--- src/rtl/mux_select_arbiter_if.sv ---
// Request/select bundle between the two requesters and the select generator
// feeding the shared AND-OR data mux.
interface mux_select_arbiter_if;
  logic REQ1;
  logic REQ2;
  logic SEL1;
  logic SEL2;
  logic BUSY;
  logic TIMEOUT;

  modport master (output REQ1, REQ2, input SEL1, SEL2, BUSY, TIMEOUT);
  modport slave  (input REQ1, REQ2, output SEL1, SEL2, BUSY, TIMEOUT);
endinterface

--- src/rtl/mux_select_arbiter.sv ---
// Registered, mutually exclusive SEL1/SEL2 generator with break-before-make gap and hold limit.
// Define MUXSEL_ROUNDROBIN_EN to alternate simultaneous requests; default is fixed REQ1 priority.
module mux_select_arbiter #(
  parameter int MAX_HOLD   = 15,
  parameter int GAP_CYCLES = 1,
  parameter int CNT_W      = 4
) (
  input  logic                 CLK,
  input  logic                 RESET,
  mux_select_arbiter_if.slave  bus
);

  typedef enum logic [1:0] {IDLE, GNT1, GNT2, GAP} state_t;

  state_t           state;
  logic [CNT_W-1:0] hold_cnt;
  logic [2:0]       gap_cnt;
  logic             lock1;
  logic             lock2;
  logic             elig1;
  logic             elig2;
  logic             pick1;

  function automatic logic [CNT_W-1:0] sat_inc(input logic [CNT_W-1:0] v);
    return (&v) ? v : v + CNT_W'(1);
  endfunction

  function automatic logic at_limit(input logic [CNT_W-1:0] v);
    return (MAX_HOLD != 0) && (v == CNT_W'(MAX_HOLD));
  endfunction

  // A requester that timed out stays ineligible until its REQ is seen low.
  assign elig1 = bus.REQ1 & ~lock1;
  assign elig2 = bus.REQ2 & ~lock2;

`ifdef MUXSEL_ROUNDROBIN_EN
  logic last_gnt;  // 1: requester 2 was granted last, so requester 1 wins the next tie

  assign pick1 = elig1 & (~elig2 | last_gnt);

  always_ff @(posedge CLK or posedge RESET) begin
    if (RESET) begin
      last_gnt <= 1'b1;
    end else if (state == IDLE) begin
      if (pick1)      last_gnt <= 1'b0;
      else if (elig2) last_gnt <= 1'b1;
    end
  end
`else
  assign pick1 = elig1;
`endif

  always_ff @(posedge CLK or posedge RESET) begin
    if (RESET) begin
      state       <= IDLE;
      bus.SEL1    <= 1'b0;
      bus.SEL2    <= 1'b0;
      bus.BUSY    <= 1'b0;
      bus.TIMEOUT <= 1'b0;
      hold_cnt    <= '0;
      gap_cnt     <= '0;
      lock1       <= 1'b0;
      lock2       <= 1'b0;
    end else begin
      bus.TIMEOUT <= 1'b0;
      lock1       <= lock1 & bus.REQ1;
      lock2       <= lock2 & bus.REQ2;
      case (state)
        IDLE: begin
          if (pick1) begin
            state    <= GNT1;
            bus.SEL1 <= 1'b1;
            bus.BUSY <= 1'b1;
            hold_cnt <= CNT_W'(1);
          end else if (elig2) begin
            state    <= GNT2;
            bus.SEL2 <= 1'b1;
            bus.BUSY <= 1'b1;
            hold_cnt <= CNT_W'(1);
          end
        end
        GNT1: begin
          // A release on the limit cycle is normal; only a still-held REQ times out.
          if (!bus.REQ1) begin
            state    <= GAP;
            bus.SEL1 <= 1'b0;
            gap_cnt  <= 3'd1;
          end else if (at_limit(hold_cnt)) begin
            state       <= GAP;
            bus.SEL1    <= 1'b0;
            gap_cnt     <= 3'd1;
            bus.TIMEOUT <= 1'b1;
            lock1       <= 1'b1;
          end else begin
            hold_cnt <= sat_inc(hold_cnt);
          end
        end
        GNT2: begin
          if (!bus.REQ2) begin
            state    <= GAP;
            bus.SEL2 <= 1'b0;
            gap_cnt  <= 3'd1;
          end else if (at_limit(hold_cnt)) begin
            state       <= GAP;
            bus.SEL2    <= 1'b0;
            gap_cnt     <= 3'd1;
            bus.TIMEOUT <= 1'b1;
            lock2       <= 1'b1;
          end else begin
            hold_cnt <= sat_inc(hold_cnt);
          end
        end
        default: begin
          hold_cnt <= '0;
          if (gap_cnt >= 3'(GAP_CYCLES)) begin
            state    <= IDLE;
            bus.BUSY <= 1'b0;
          end else begin
            gap_cnt <= gap_cnt + 3'd1;
          end
        end
      endcase
    end
  end

endmodule

--- src/flat_wrapper.sv ---
// flat-port wrapper written by rule: the top's interface ports become plain ports
module mux_select_arbiter_flat 
#(
  parameter int MAX_HOLD   = 15,
  parameter int GAP_CYCLES = 1,
  parameter int CNT_W      = 4
)
  (CLK, RESET, bus_REQ1, bus_REQ2, bus_SEL1, bus_SEL2, bus_BUSY, bus_TIMEOUT);
  mux_select_arbiter_if bus_i ();
  input  logic CLK;
  input  logic RESET;
  input wire logic [$bits(bus_i.REQ1)-1:0] bus_REQ1;
  input wire logic [$bits(bus_i.REQ2)-1:0] bus_REQ2;
  output wire logic [$bits(bus_i.SEL1)-1:0] bus_SEL1;
  output wire logic [$bits(bus_i.SEL2)-1:0] bus_SEL2;
  output wire logic [$bits(bus_i.BUSY)-1:0] bus_BUSY;
  output wire logic [$bits(bus_i.TIMEOUT)-1:0] bus_TIMEOUT;
  assign bus_i.REQ1 = bus_REQ1;
  assign bus_i.REQ2 = bus_REQ2;
  assign bus_SEL1 = bus_i.SEL1;
  assign bus_SEL2 = bus_i.SEL2;
  assign bus_BUSY = bus_i.BUSY;
  assign bus_TIMEOUT = bus_i.TIMEOUT;
  mux_select_arbiter #(.MAX_HOLD(MAX_HOLD), .GAP_CYCLES(GAP_CYCLES), .CNT_W(CNT_W)) u_core (.CLK(CLK), .RESET(RESET), .bus(bus_i));
endmodule
--- config.mk ---
export PLATFORM = asap7
export DESIGN_NAME = mux_select_arbiter_flat
export DESIGN_NICKNAME = d
export VERILOG_FILES = /design/src/rtl/mux_select_arbiter_if.sv /design/src/rtl/mux_select_arbiter.sv /design/src/flat_wrapper.sv
export SDC_FILE = /design/constraint.sdc
export NUM_CORES = 1
export LEC_CHECK = 0
export ABC_AREA = 1
export BUFFER_PORTS_ARGS = -buffer_cell BUFx2_ASAP7_75t_R
export CORE_UTILIZATION = 30
export CORNER = BC
export CTS_CLUSTER_SIZE = 28
export DETAILED_ROUTE_END_ITERATION = 6
export MAX_ROUTING_LAYER = M5
export PLACE_DENSITY = 0.5
export SETUP_SLACK_MARGIN = 20.0
export SLEW_MARGIN = 25
export SYNTH_ARGS = -nofsm -noshare
export SYNTH_HDL_FRONTEND = slang
export SYNTH_SLANG_ARGS = --single-unit
export TNS_END_PERCENT = 50
--- constraint.sdc ---
# times in ps, capacitances in fF
create_clock -name CLK -period 170 [get_ports CLK]
set_input_delay 17 -clock CLK [delete_from_list [all_inputs] [get_ports CLK]]
set_output_delay 17 -clock CLK [all_outputs]
set_load 2 [all_outputs]
======== Word-level counts from Yosys, hierarchy flattened ========
Cells that the tools add are included.
word-level totals
  bits in registers ....................... 15
  input bits .............................. 4
  word-level logic and storage cells ...... 85
  output and inout bits ................... 4
cells by class
  eq/ne operators ......................... 12
  add/subtract/negate cells ............... 2
  $lt $le $gt $ge ......................... 1
  bitwise logic cells ..................... 8
  muxes and demuxes ....................... 40
  reductions and logical operators ........ 13
operator list
  cell                                                                      count
  4-bit 2-to-1 mux                                                          6
  1-bit 2-to-1 mux                                                          17
  2-bit 2-to-1 mux                                                          6
  3-bit 2-to-1 mux                                                          4
  4-bit one-hot mux with 3 select lines                                     1
  3-bit one-hot mux with 3 select lines                                     1
  3-bit AND reduction                                                       3
  1-bit one-hot mux with 2 select lines                                     4
  4-bit AND reduction                                                       2
  2-bit inequality test (second input constant)                             3
  3-bit by 2-bit inequality test with 1-bit output (second input constant)  2
  2-bit one-hot mux with 3 select lines                                     1
  2-bit nonzero test                                                        3
  4-bit by 1-bit adder with 4-bit output (second input constant)            1
  1-bit AND                                                                 4
  4-bit == test (second input constant)                                     1
  2-bit by 1-bit inequality test with 1-bit output (second input constant)  2
  1-bit inverter                                                            4
  2-bit AND reduction                                                       2
  4-bit nonzero test                                                        1
  3-bit by 1-bit adder with 3-bit output (second input constant)            1
  3-bit by 1-bit >= comparator with 1-bit output (second input constant)    1
  3-bit by 1-bit inequality test with 1-bit output (second input constant)  1
  3-bit inequality test (second input constant)                             1
  other kinds (4)                                                           4

======== Depth between registers and ports, before layout ========
Gate-level depths: netlist of the first run.
  depth in word-level cells ............... 5
  mapped depth ............................ 8
  depth with buffers taken out ............ 7

======== Worst setup path before layout of the first run ========
Ideal clock, no wire load.
  path kind ............................... register -> register
  from .................................... register u_core.state[1]
  to ...................................... register u_core.hold_cnt[0]
  required time ........................... 155.0 ps
  clock period less this slack ............ 156.1 ps
  library setup time ...................... 15.0 ps
  stages on the path, launching flop included .. 8
  slack ................................... 13.9 ps
  buffers on the path ..................... 1
  arrival ................................. 141.1 ps
  path through ............................ DFFASRHQNx1 -> BUFx12f -> INVx8 -> NAND2x2 -> NAND2x2 -> AND2x4 -> NOR3x1 -> NOR2x2
between the ends
  cells in the longest elaborated chain, start to end .. 3
  elaborated cells on any way between the ends .. 8
  those cells by class .................... eq/ne: 5; mux: 1; reduce/logical: 2
ends and longest elaborated chain
  what                                                                                                        RTL line                   source
  from (decl)                                                                                                 mux_select_arbiter.sv:15   state_t state;
  from (signal assigned)                                                                                      mux_select_arbiter.sv:55   state <= IDLE;
  from (signal assigned)                                                                                      mux_select_arbiter.sv:71   state <= GNT1;
  from (signal assigned)                                                                                      mux_select_arbiter.sv:76   state <= GNT2;
  2-bit == test (tied with other cells)                                                                       mux_select_arbiter.sv:68   case (state)
  2-bit inequality test (no source line) or 3-bit by 1-bit inequality test with 1-bit output (tied branches)  --
  3-bit AND reduction (no source line)                                                                        --
  to (signal assigned)                                                                                        mux_select_arbiter.sv:95   hold_cnt <= sat_inc(hold_cnt);
  to (signal assigned)                                                                                        mux_select_arbiter.sv:110  hold_cnt <= sat_inc(hold_cnt);
  to (decl)                                                                                                   mux_select_arbiter.sv:16   logic [CNT_W-1:0] hold_cnt;
Parallel ways exist; a longest one is shown, timed or not.
A chain may end at the register's enable or synchronous reset.

======== Worst setup path after layout of the first run ========
Same ends and word-level chain as after synthesis.

==> flow_summary.json, run 1 <==
{
  "ys_warn_count": 1,
  "path_max_fanout": 6,
  "min_path_type": "in2reg",
  "reg2regPathDepth": 8,
  "cts_made_buffers": 3,
  "critical_path_class": "reg2reg",
  "die_y_um": 9.20,
  "dp_slack_ps": 8.64,
  "critPathLaunchType": "flip-flop",
  "grt_pass1_wl_um": 440,
  "place_congestion": 0.520,
  "remaining_drc_errors": 0,
  "wl_per_cell_um": 1.34,
  "switching_share_pct": 48.0,
  "die_area_um2": 84.7,
  "rsz0062_at_grt": "true",
  "diodes": 0,
  "critPathCaptureType": "flip-flop",
  "die_x_um": 9.20,
  "ys_ff_latch": 15,
  "area_delta_synth_final_pct": 26.4,
  "syn_avg_cell_area_um2": 0.138,
  "final_cells": 200,
  "total_leakage_power_nw": 10.3,
  "period_needed_ps": 159,
  "numPortBuffers": 7,
  "antenna_violating_nets_post_route": 0,
  "first_global_vias": 958,
  "fp.coreArea_um2": 50.0,
  "dp_cells": 189,
  "vias": 1036,
  "hpwl_um": 212,
  "syn_area_um2": 15.6,
  "fin_skew_ps": 2.22,
  "synth_cells": 113,
  "clkPwrFrac_pct": 9.0,
  "drt_pass1_iterations": 2,
  "vdd_drop_max_uv": 5940,
  "powerDensity_nw_per_um2": 43600,
  "setup_viol": 0,
  "fin_ws_ps": 10.9,
  "maxCapViolations": 0,
  "nFillCells": 269,
  "drt-initial-drc-count": 9,
  "nets": 153,
  "hold_violations": 0,
  "power_frac_comb_pct": 69.8,
  "finalWirelength_um": 268,
  "cts-htree-levels": 1,
  "p_switching_mw": 0.411,
  "yosysTopAreaCell": "DFFASRHQNx1",
  "cp_data_required_time_ps": 190,
  "start_util_pct": 31.1,
  "synth.area.top_cells": "DFFASRHQNx1 (37%), NAND2x1 (6.7%), OAI21x1 (6.7%)",
  "power_frac_seq_pct": 21.3,
  "power_report.internal_total_mw": 0.446,
  "finalPower_mw": 0.857,
  "grt_start_max_net_pins": 16,
  "yosysSeqAreaShare_pct": 36.6,
  "clock_latency_ps": 32,
  "grt_overflow": 0,
  "cts_tree": "built",
  "drv_slew": 0,
  "io_pins": 8,
  "cts.reportedPaths.clkPinSlew_ps": 21,
  "post_route_cells_drive_above_1_share_pct": 33.1,
  "hold_depth": 2,
  "num_rows": 26,
  "setup_tns_ps": 0,
  "synth.top_cell.area_share_pct": 36.6,
  "clock.fmax_mhz": 6280,
  "status": "complete, no violations",
  "netlist-cell-type-count": 25,
  "utilization_pct": 39.3,
  "grtUsageTotal_pct": 5.23,
  "fin_crit_sh_pct": 93.6,
  "clk_path_buf_depth": 2,
  "root_buffer": "BUFx2",
  "cts_sinks": 15,
  "drt-vias-per-instance": 5.18,
  "critPathArrivalTime_ps": 179,
  "tightestPinTransition_ps": 95.4,
  "max_slew_margin_pct": 70.2
}
==> per-layer routing <==
| layer | vias to the layer above | wire, um | part of all wire, % | track usage, % |
|---|---|---|---|---|
| M6 | 0 | 0 | 0 | - |
| M7 | - | 0 | 0 | - |
| M1 | 408 | - | - | - |
| M4 | 6 | 10 | 3.7 | 0.856 |
| M2 | 593 | 114 | 43 | 9.04 |
| M5 | 0 | 6 | 2.2 | 1.29 |
| M3 | 29 | 136 | 51 | 8.27 |
==> synthesized netlist by cell type <==
master	instances
AND2x2	4
NAND2x2	5
INVx5	2
DFFASRHQNx1	15
MAJx2	1
BUFx6f	1
OR3x1	1
INVx8	1
AND2x4	1
NOR2x1	9
BUFx12f	2
XOR2x2	1
OR4x1	1
INVx1	18
OA21x2	1
OAI22x1	1
NAND3x1	4
TIEHIx1	1
NOR3x1	4
NOR2x2	2
AO21x1	10
AND3x1	3
OAI21x1	9
AOI21x1	4
NAND2x1	12
==> layout by cell type (no fill, tap or decap), drive strengths merged <==
cell,count
BUF,24
INV,21
NAND2,17
DFFASRHQN,15
TIEHI,15
NOR2,11
AO21,10
OAI21,9
AND2,5
AOI21,4
NAND3,4
NOR3,4
AND3,3
MAJ,1
OR4,1
XOR2,1
OR3,1
OAI22,1
OA21,1
==> area by class of cell <==
class / count / area [um^2] / share of cell area (%)
tie cells: 15 / 0.656 / 3.34
well taps: 52 / 1.52 / 7.71
multi-input cells: 73 / 8.50 / 43.2
clock buffers: 4 / 0.292 / 1.48
flip-flops and latches: 15 / 5.69 / 28.9
inverters: 21 / 1.14 / 5.78
repair buffers: 20 / 1.88 / 9.56
==> kinds of logic after synthesis <==
family          count (synthesis)  synth area share, %
other cells                     1                0.281
simple gates                   46                 32.7
fa+ha+maj                       1                0.843
compound gates                 25                 17.0
buf+inv                        24                 11.6
flops                          15                 36.6
xor+xnor                        1                 1.03
==> worst paths after layout <==
kind / startpoint / to / slack [ps]
worst max register to register: u_core.state[1]$_DFFE_PP0P_ / u_core.hold_cnt[0]$_DFFE_PP0P_ / 11
worst min register to register: u_core.bus.SEL2$_DFFE_PP0P_ / u_core.bus.SEL2$_DFFE_PP0P_ / 39
min in group asynchronous: RESET / u_core.hold_cnt[3]$_DFFE_PP0P_ / 3
max in group asynchronous: RESET / u_core.state[0]$_DFFE_PP0P_ / 151
worst max-delay path: u_core.state[1]$_DFFE_PP0P_ / u_core.hold_cnt[0]$_DFFE_PP0P_ / 11
worst min-delay path: bus_REQ1 / u_core.lock1$_DFF_PP0_ / 3
==> power groups by stage <==
stage | Sequential (mW) | Combinational, mW | Clock, mW
after floorplan | 0.194 | 0.446 | 0
after global placement | 0.186 | 0.512 | 0
after detailed placement | 0.186 | 0.512 | 0
after CTS | 0.183 | 0.586 | 0.0793
after global routing | 0.184 | 0.625 | 0.0815
final | 0.182 | 0.598 | 0.0769
==> what timing repair did <==
item | 4_1_cts | 5_1_grt
hold buffers | 0 | 0
resized for setup | 5 | 1
setup buffers | 5 | 2
endpoints found under the setup margin | 10 | 12
pin swaps | 9 | 6
==> sequential cells by signal (all words and copies together), names as in the netlist <==
signal and flops:
u_core.bus.SEL2 1, u_core.bus.TIMEOUT 1, u_core.bus.SEL1 1, u_core.lock2 1, u_core.hold_cnt 4, u_core.bus.BUSY 1, u_core.gap_cnt 3, u_core.lock1 1
u_core.state 2
==> metrics by stage <==
step	hold slack, ps	area [um^2]
after floorplan	22.1	16.2
after global placement	38.2	18.2
after detailed placement	38.6	18.2
after CTS	3.35	19.4
after global routing	2.44	19.7
final	2.83	19.7
==> critical path, stage by stage, from the launching register on <==
cell	delay (ps)
DFFASRHQNx1	45
BUFx6f	20
BUFx6f	15
NOR2x2	11
NAND2x1	11
NAND2x1	11
NOR2x2	12
AOI21x1	13
NOR2x2	8
No activity file was read; power rests on OpenSTA's default activity.
==> run 2, diff against run 1 <==
--- a/config.mk
+++ b/config.mk
@@ -11,6 +11,7 @@
 export CORNER = BC
 export CTS_CLUSTER_SIZE = 28
 export DETAILED_ROUTE_END_ITERATION = 6
+export HOLD_SLACK_MARGIN = 15.0
 export MAX_ROUTING_LAYER = M5
 export PLACE_DENSITY = 0.5
 export SETUP_SLACK_MARGIN = 20.0
==> flow_summary.json, run 2 (same netlist as run 1, synthesis figures left out) <==
{
  "powerDensity_nw_per_um2": 43100,
  "cts_made_buffers": 3,
  "grtUsageTotal_pct": 5.23,
  "num_rows": 26,
  "cpPeakStageDelay_ps": 45,
  "grt_pass1_wl_um": 440,
  "place_congestion": 0.520,
  "area_delta_synth_final_pct": 28.3,
  "regMostFlops": "u_core.hold_cnt",
  "largest_register_ffs": 4,
  "drt-vias-per-instance": 5.18,
  "cts_sinks": 15,
  "cts.reportedPaths.clkPinSlew_ps": 21,
  "grt_start_max_net_pins": 16,
  "cp_common_cell": "NOR2x2",
  "post_route_cells_drive_above_1_share_pct": 34.9,
  "remaining_drc_errors": 0,
  "first_global_vias": 958,
  "setup_tns_ps": 0,
  "min_path_type": "in2async",
  "setup_viol": 0,
  "diodes": 0,
  "drt_pass1_iterations": 2,
  "die_area_um2": 84.7,
  "period_needed_ps": 159,
  "clk_path_buf_depth": 2,
  "critical_path_class": "reg2reg",
  "drt-initial-drc-count": 5,
  "tightestPinTransition_ps": 96.6,
  "finalWirelength_um": 269,
  "critPathSlowestCell": "DFFASRHQNx1",
  "layout_common_cells": "INVx1 (18), BUFx2 (15), DFFASRHQNx1 (15), TIEHIx1 (15)",
  "reg2regPathDepth": 8,
  "final_cells": 204,
  "rsz0062_at_grt": "true",
  "endpoint": "u_core.hold_cnt[0]$_DFFE_PP0P_",
  "rr_startpoint": "u_core.state[1]$_DFFE_PP0P_",
  "r2r_setup_slack_ps": 11,
  "maxCapViolations": 0,
  "numPortBuffers": 7,
  "cts_tree": "built",
  "crit_start": "u_core.state[1]$_DFFE_PP0P_",
  "cts-htree-levels": 1,
  "fin_crit_sh_pct": 93.7,
  "cp_data_required_time_ps": 190,
  "root_buffer": "BUFx2",
  "path_max_fanout": 6,
  "cp_num_cells": 8,
  "hold_violations": 0,
  "top_regs": "u_core.hold_cnt: 4 flops, u_core.gap_cnt: 3 flops, u_core.state: 2 flops",
  "fp.coreArea_um2": 50.0,
  "fin_skew_ps": 2.10,
  "die_x_um": 9.20,
  "vdd_drop_max_uv": 5960,
  "path_buf_inv": 2,
  "clock_latency_ps": 32,
  "timing.rr.end": "u_core.hold_cnt[0]$_DFFE_PP0P_",
  "critPathArrivalTime_ps": 179,
  "dp_cells": 189,
  "crit_chain": "BUFx6f, BUFx6f, NOR2x2, NAND2x1, NAND2x1, NOR2x2, AOI21x1, NOR2x2",
  "status": "complete, no violations",
  "layout_commonest_cell": "INVx1",
  "total_leakage_power_nw": 10.5,
  "max_slew_margin_pct": 69.8,
  "drv_slew": 0,
  "nets": 157,
  "antenna_violating_nets_post_route": 0,
  "cpLargestDelayFamily": "simple AND/OR/NAND/NOR gates",
  "wl_per_cell_um": 1.32,
  "vias": 1057,
  "critPathLaunchType": "flip-flop",
  "critPathCaptureType": "flip-flop",
  "hpwl_um": 212,
  "grt_overflow": 0,
  "io_pins": 8,
  "die_y_um": 9.20,
  "clock.fmax_mhz": 6280,
  "start_util_pct": 31.1
}
run 2: cell types whose count changed in the layout (fill, tap and decap cells not counted):
cell	delta
BUFx2	+4
run 2: how the worst min path moves through the flow:
stage / start / endpoint / slack (ps) / depth (start not counted)
final: RESET / u_core.hold_cnt[3]$_DFFE_PP0P_ / 16 / 3
after global routing: RESET / u_core.hold_cnt[3]$_DFFE_PP0P_ / 18 / 3
after CTS: bus_REQ1 / u_core.lock1$_DFF_PP0_ / 15 / 3
after detailed placement: u_core.bus.SEL2$_DFFE_PP0P_ / u_core.bus.SEL2$_DFFE_PP0P_ / 39 / 1
after global placement: u_core.bus.SEL2$_DFFE_PP0P_ / u_core.bus.SEL2$_DFFE_PP0P_ / 38 / 1
after floorplan: bus_REQ2 / u_core.lock2$_DFF_PP0_ / 22 / 2
run 2: cell type report:
type	count	area (um^2)
Multi-Input combinational cell	73	8.50
Timing Repair Buffer	24	2.17
Clock buffer	4	0.292
Tap cell	52	1.52
Tie cell	15	0.656
Inverter	21	1.14
Fill cell	264	30.1
Sequential cell	15	5.69
run 2: repair_timing:
| item | in CTS | in global routing |
|---|---|---|
| cloned | 0 | 0 |
| resized for setup | 5 | 1 |
| endpoints found under the setup margin | 10 | 12 |
| pin swaps | 9 | 6 |
| setup buffers | 5 | 2 |
| hold buffers | 3 | 1 |
| hold endpoints to repair | 18 | 1 |
run 2: layer usage:
metal / vias up / routed length, um / GRT usage [%]
M7: - / 0 / -
M6: 0 / 0 / -
M5: 0 / 6 / 1.29
M4: 6 / 11 / 0.856
M3: 30 / 138 / 8.27
M2: 605 / 114 / 9.04
M1: 416 / - / -
run 2: worst min-delay path: cells and delay by family:
family | cells | cell delay (ps)
buffers and inverters | 3 | 59
run 2: power breakdown:
part	leakage (nW)	total, mW	internal, mW	switching, mW
Clock	0.174	0.0763	0.0315	0.0449
Combinational	8.65	0.601	0.255	0.346
Sequential	1.64	0.182	0.161	0.0212
run 2: metrics by stage:
step / area [um^2] / power [mW] / hold WS (ps) / setup slack [ps] / util [%]
2_1_floorplan: 16.2 / 0.640 / 22.1 / 15.2 / -
3_3_place_gp: 18.2 / 0.697 / 38.2 / 10.1 / 36.4
3_5_place_dp: 18.2 / 0.699 / 38.6 / 8.64 / 36.4
4_1_cts: 19.6 / 0.849 / 15.2 / 10.6 / 39.2
5_1_grt: 20.0 / 0.892 / 18.3 / 6.19 / 39.9
6_report: 20.0 / 0.859 / 15.8 / 10.7 / 39.9
==> run 3, diff against run 2 <==
--- a/config.mk
+++ b/config.mk
@@ -14,6 +14,7 @@
 export HOLD_SLACK_MARGIN = 15.0
 export MAX_ROUTING_LAYER = M5
 export PLACE_DENSITY = 0.5
+export REMOVE_ABC_BUFFERS = 1
 export SETUP_SLACK_MARGIN = 20.0
 export SLEW_MARGIN = 25
 export SYNTH_ARGS = -nofsm -noshare
==> flow_summary.json, run 3 (same netlist as run 1, synthesis figures left out) <==
{
  "status": "complete, no violations",
  "cts_tree": "built",
  "drt-vias-per-instance": 5.00,
  "dp_cells": 189,
  "total_leakage_power_nw": 10.7,
  "crit_chain": "BUFx6f, BUFx3, NOR2x2, NAND2x1, NAND2x1, NOR2x2, NAND2x2, OAI21x1",
  "drt-initial-drc-count": 16,
  "die_y_um": 9.20,
  "final_cell_area_um2": 20.4,
  "clock_latency_ps": 32,
  "fin_skew_ps": 1.93,
  "post_dp_cell_area_um2": 18.2,
  "fin_ws_ps": 13.1,
  "die_x_um": 9.20,
  "start_util_pct": 31.1,
  "reg2regPathDepth": 8,
  "die_area_um2": 84.7,
  "wl_m4_um": 11,
  "hpwl_um": 212,
  "cp_data_required_time_ps": 189,
  "diodes": 0,
  "cpPeakStageDelay_ps": 44,
  "path_max_fanout": 6,
  "vdd_drop_max_uv": 6640,
  "cts.reportedPaths.clkPinSlew_ps": 20,
  "tightestPinTransition_ps": 95.0,
  "place_congestion": 0.545,
  "max_slew_margin_pct": 70.3,
  "setup_viol": 0,
  "fp.coreArea_um2": 50.0,
  "wl_per_cell_um": 1.32,
  "top_regs": "u_core.hold_cnt: 4 flops, u_core.gap_cnt: 3 flops, u_core.state: 2 flops",
  "cts_made_buffers": 3,
  "critPathSlowestCell": "DFFASRHQNx1",
  "hold_violations": 0,
  "layout_common_cells": "INVx1 (18), DFFASRHQNx1 (15), TIEHIx1 (15)",
  "num_rows": 26,
  "drt_pass1_iterations": 2,
  "cts-htree-levels": 1,
  "layout_commonest_cell": "INVx1",
  "antenna_violating_nets_post_route": 0,
  "cts_sinks": 15,
  "powerDensity_nw_per_um2": 44300,
  "clock.fmax_mhz": 6370,
  "root_buffer": "BUFx2",
  "route.m3.wl_um": 142,
  "critPathArrivalTime_ps": 176,
  "nets": 161,
  "critPathLaunchType": "flip-flop",
  "numPortBuffers": 7,
  "io_pins": 8,
  "setup_tns_ps": 0,
  "grt_start_max_net_pins": 16,
  "area_delta_synth_final_pct": 31.3,
  "min_path_type": "in2async",
  "finalWirelength_um": 274,
  "wl_m2_um": 114,
  "grt_overflow": 0,
  "largest_register_ffs": 4,
  "dp_slack_ps": 10.6,
  "regMostFlops": "u_core.hold_cnt",
  "vias": 1041,
  "critical_path_class": "reg2reg",
  "first_global_vias": 1056,
  "remaining_drc_errors": 0,
  "post_route_cells_drive_above_1_share_pct": 37.2,
  "final_cells": 208,
  "clk_path_buf_depth": 2,
  "rsz0062_at_grt": "true",
  "drv_slew": 0,
  "grtUsageTotal_pct": 5.73,
  "fin_crit_sh_pct": 92.3,
  "period_needed_ps": 157,
  "maxCapViolations": 0,
  "grt_pass1_wl_um": 477,
  "utilization_pct": 40.8,
  "critPathCaptureType": "flip-flop"
}
run 3: cell count changes in the layout (fill, tap and decap cells not counted), sizes merged:
cell	before	now
BUF	28	32
run 3: area by class of cell:
cell class,count,area [um^2]
clock buffer,4,0.292
fill,249,29.6
inverter,21,1.15
multi-input combinational,73,8.59
sequential,15,5.69
tap,52,1.52
tie,15,0.656
timing repair buffer,28,2.54
run 3: metrics by stage:
step	power, mW	hold WS, ps
2_1_floorplan	0.593	16.5
3_3_place_gp	0.690	37.8
3_5_place_dp	0.692	38.5
4_1_cts	0.905	15.9
5_1_grt	0.938	16.6
6_report	0.905	15.4
run 3: timing repair:
item	CTS	global route
setup buffers	12	0
resized for setup	10	1
hold buffers	3	0
endpoints found under the setup margin	10	13
pin swaps	9	4
cloned	0	0
endpoints found under the hold margin	18	0
run 3: power by group:
group / switching, mW / internal (mW) / total, mW
Sequential: 0.0205 / 0.161 / 0.182
Clock: 0.0439 / 0.0314 / 0.0753
Combinational: 0.358 / 0.290 / 0.648
run 3: worst paths after layout:
| check | from | end | slack [ps] |
|---|---|---|---|
| worst min-delay path | RESET | u_core.hold_cnt[2]$_DFFE_PP0P_ | 15 |
| worst max-delay path | u_core.state[1]$_DFFE_PP0P_ | u_core.hold_cnt[2]$_DFFE_PP0P_ | 13 |
| worst max register to register | u_core.state[1]$_DFFE_PP0P_ | u_core.hold_cnt[2]$_DFFE_PP0P_ | 13 |
| min in group CLK | bus_REQ1 | u_core.lock1$_DFF_PP0_ | 16 |
| worst min register to register | u_core.bus.SEL2$_DFFE_PP0P_ | u_core.bus.SEL2$_DFFE_PP0P_ | 38 |
| max in group asynchronous | RESET | u_core.bus.SEL1$_DFFE_PP0P_ | 137 |
run 3: worst max-delay path, delay by kind of cell, from the launching register on:
| family | cells | cell delay, ps |
|---|---|---|
| AOI/OAI and AO/OA | 1 | 10 |
| and+or+nand+nor | 5 | 52 |
| buffers and inverters | 2 | 35 |
| DFF | 1 | 44 |
run 3: layer usage:
metal  vias to the layer above  share of wire, %  track usage [%]
M1                         423                 -                -
M2                         575                42             9.72
M3                          37                52             9.18
M4                           6               4.0            0.903
M5                           0               2.2             1.49
M6                           0                 0                -
M7                           -                 0                -
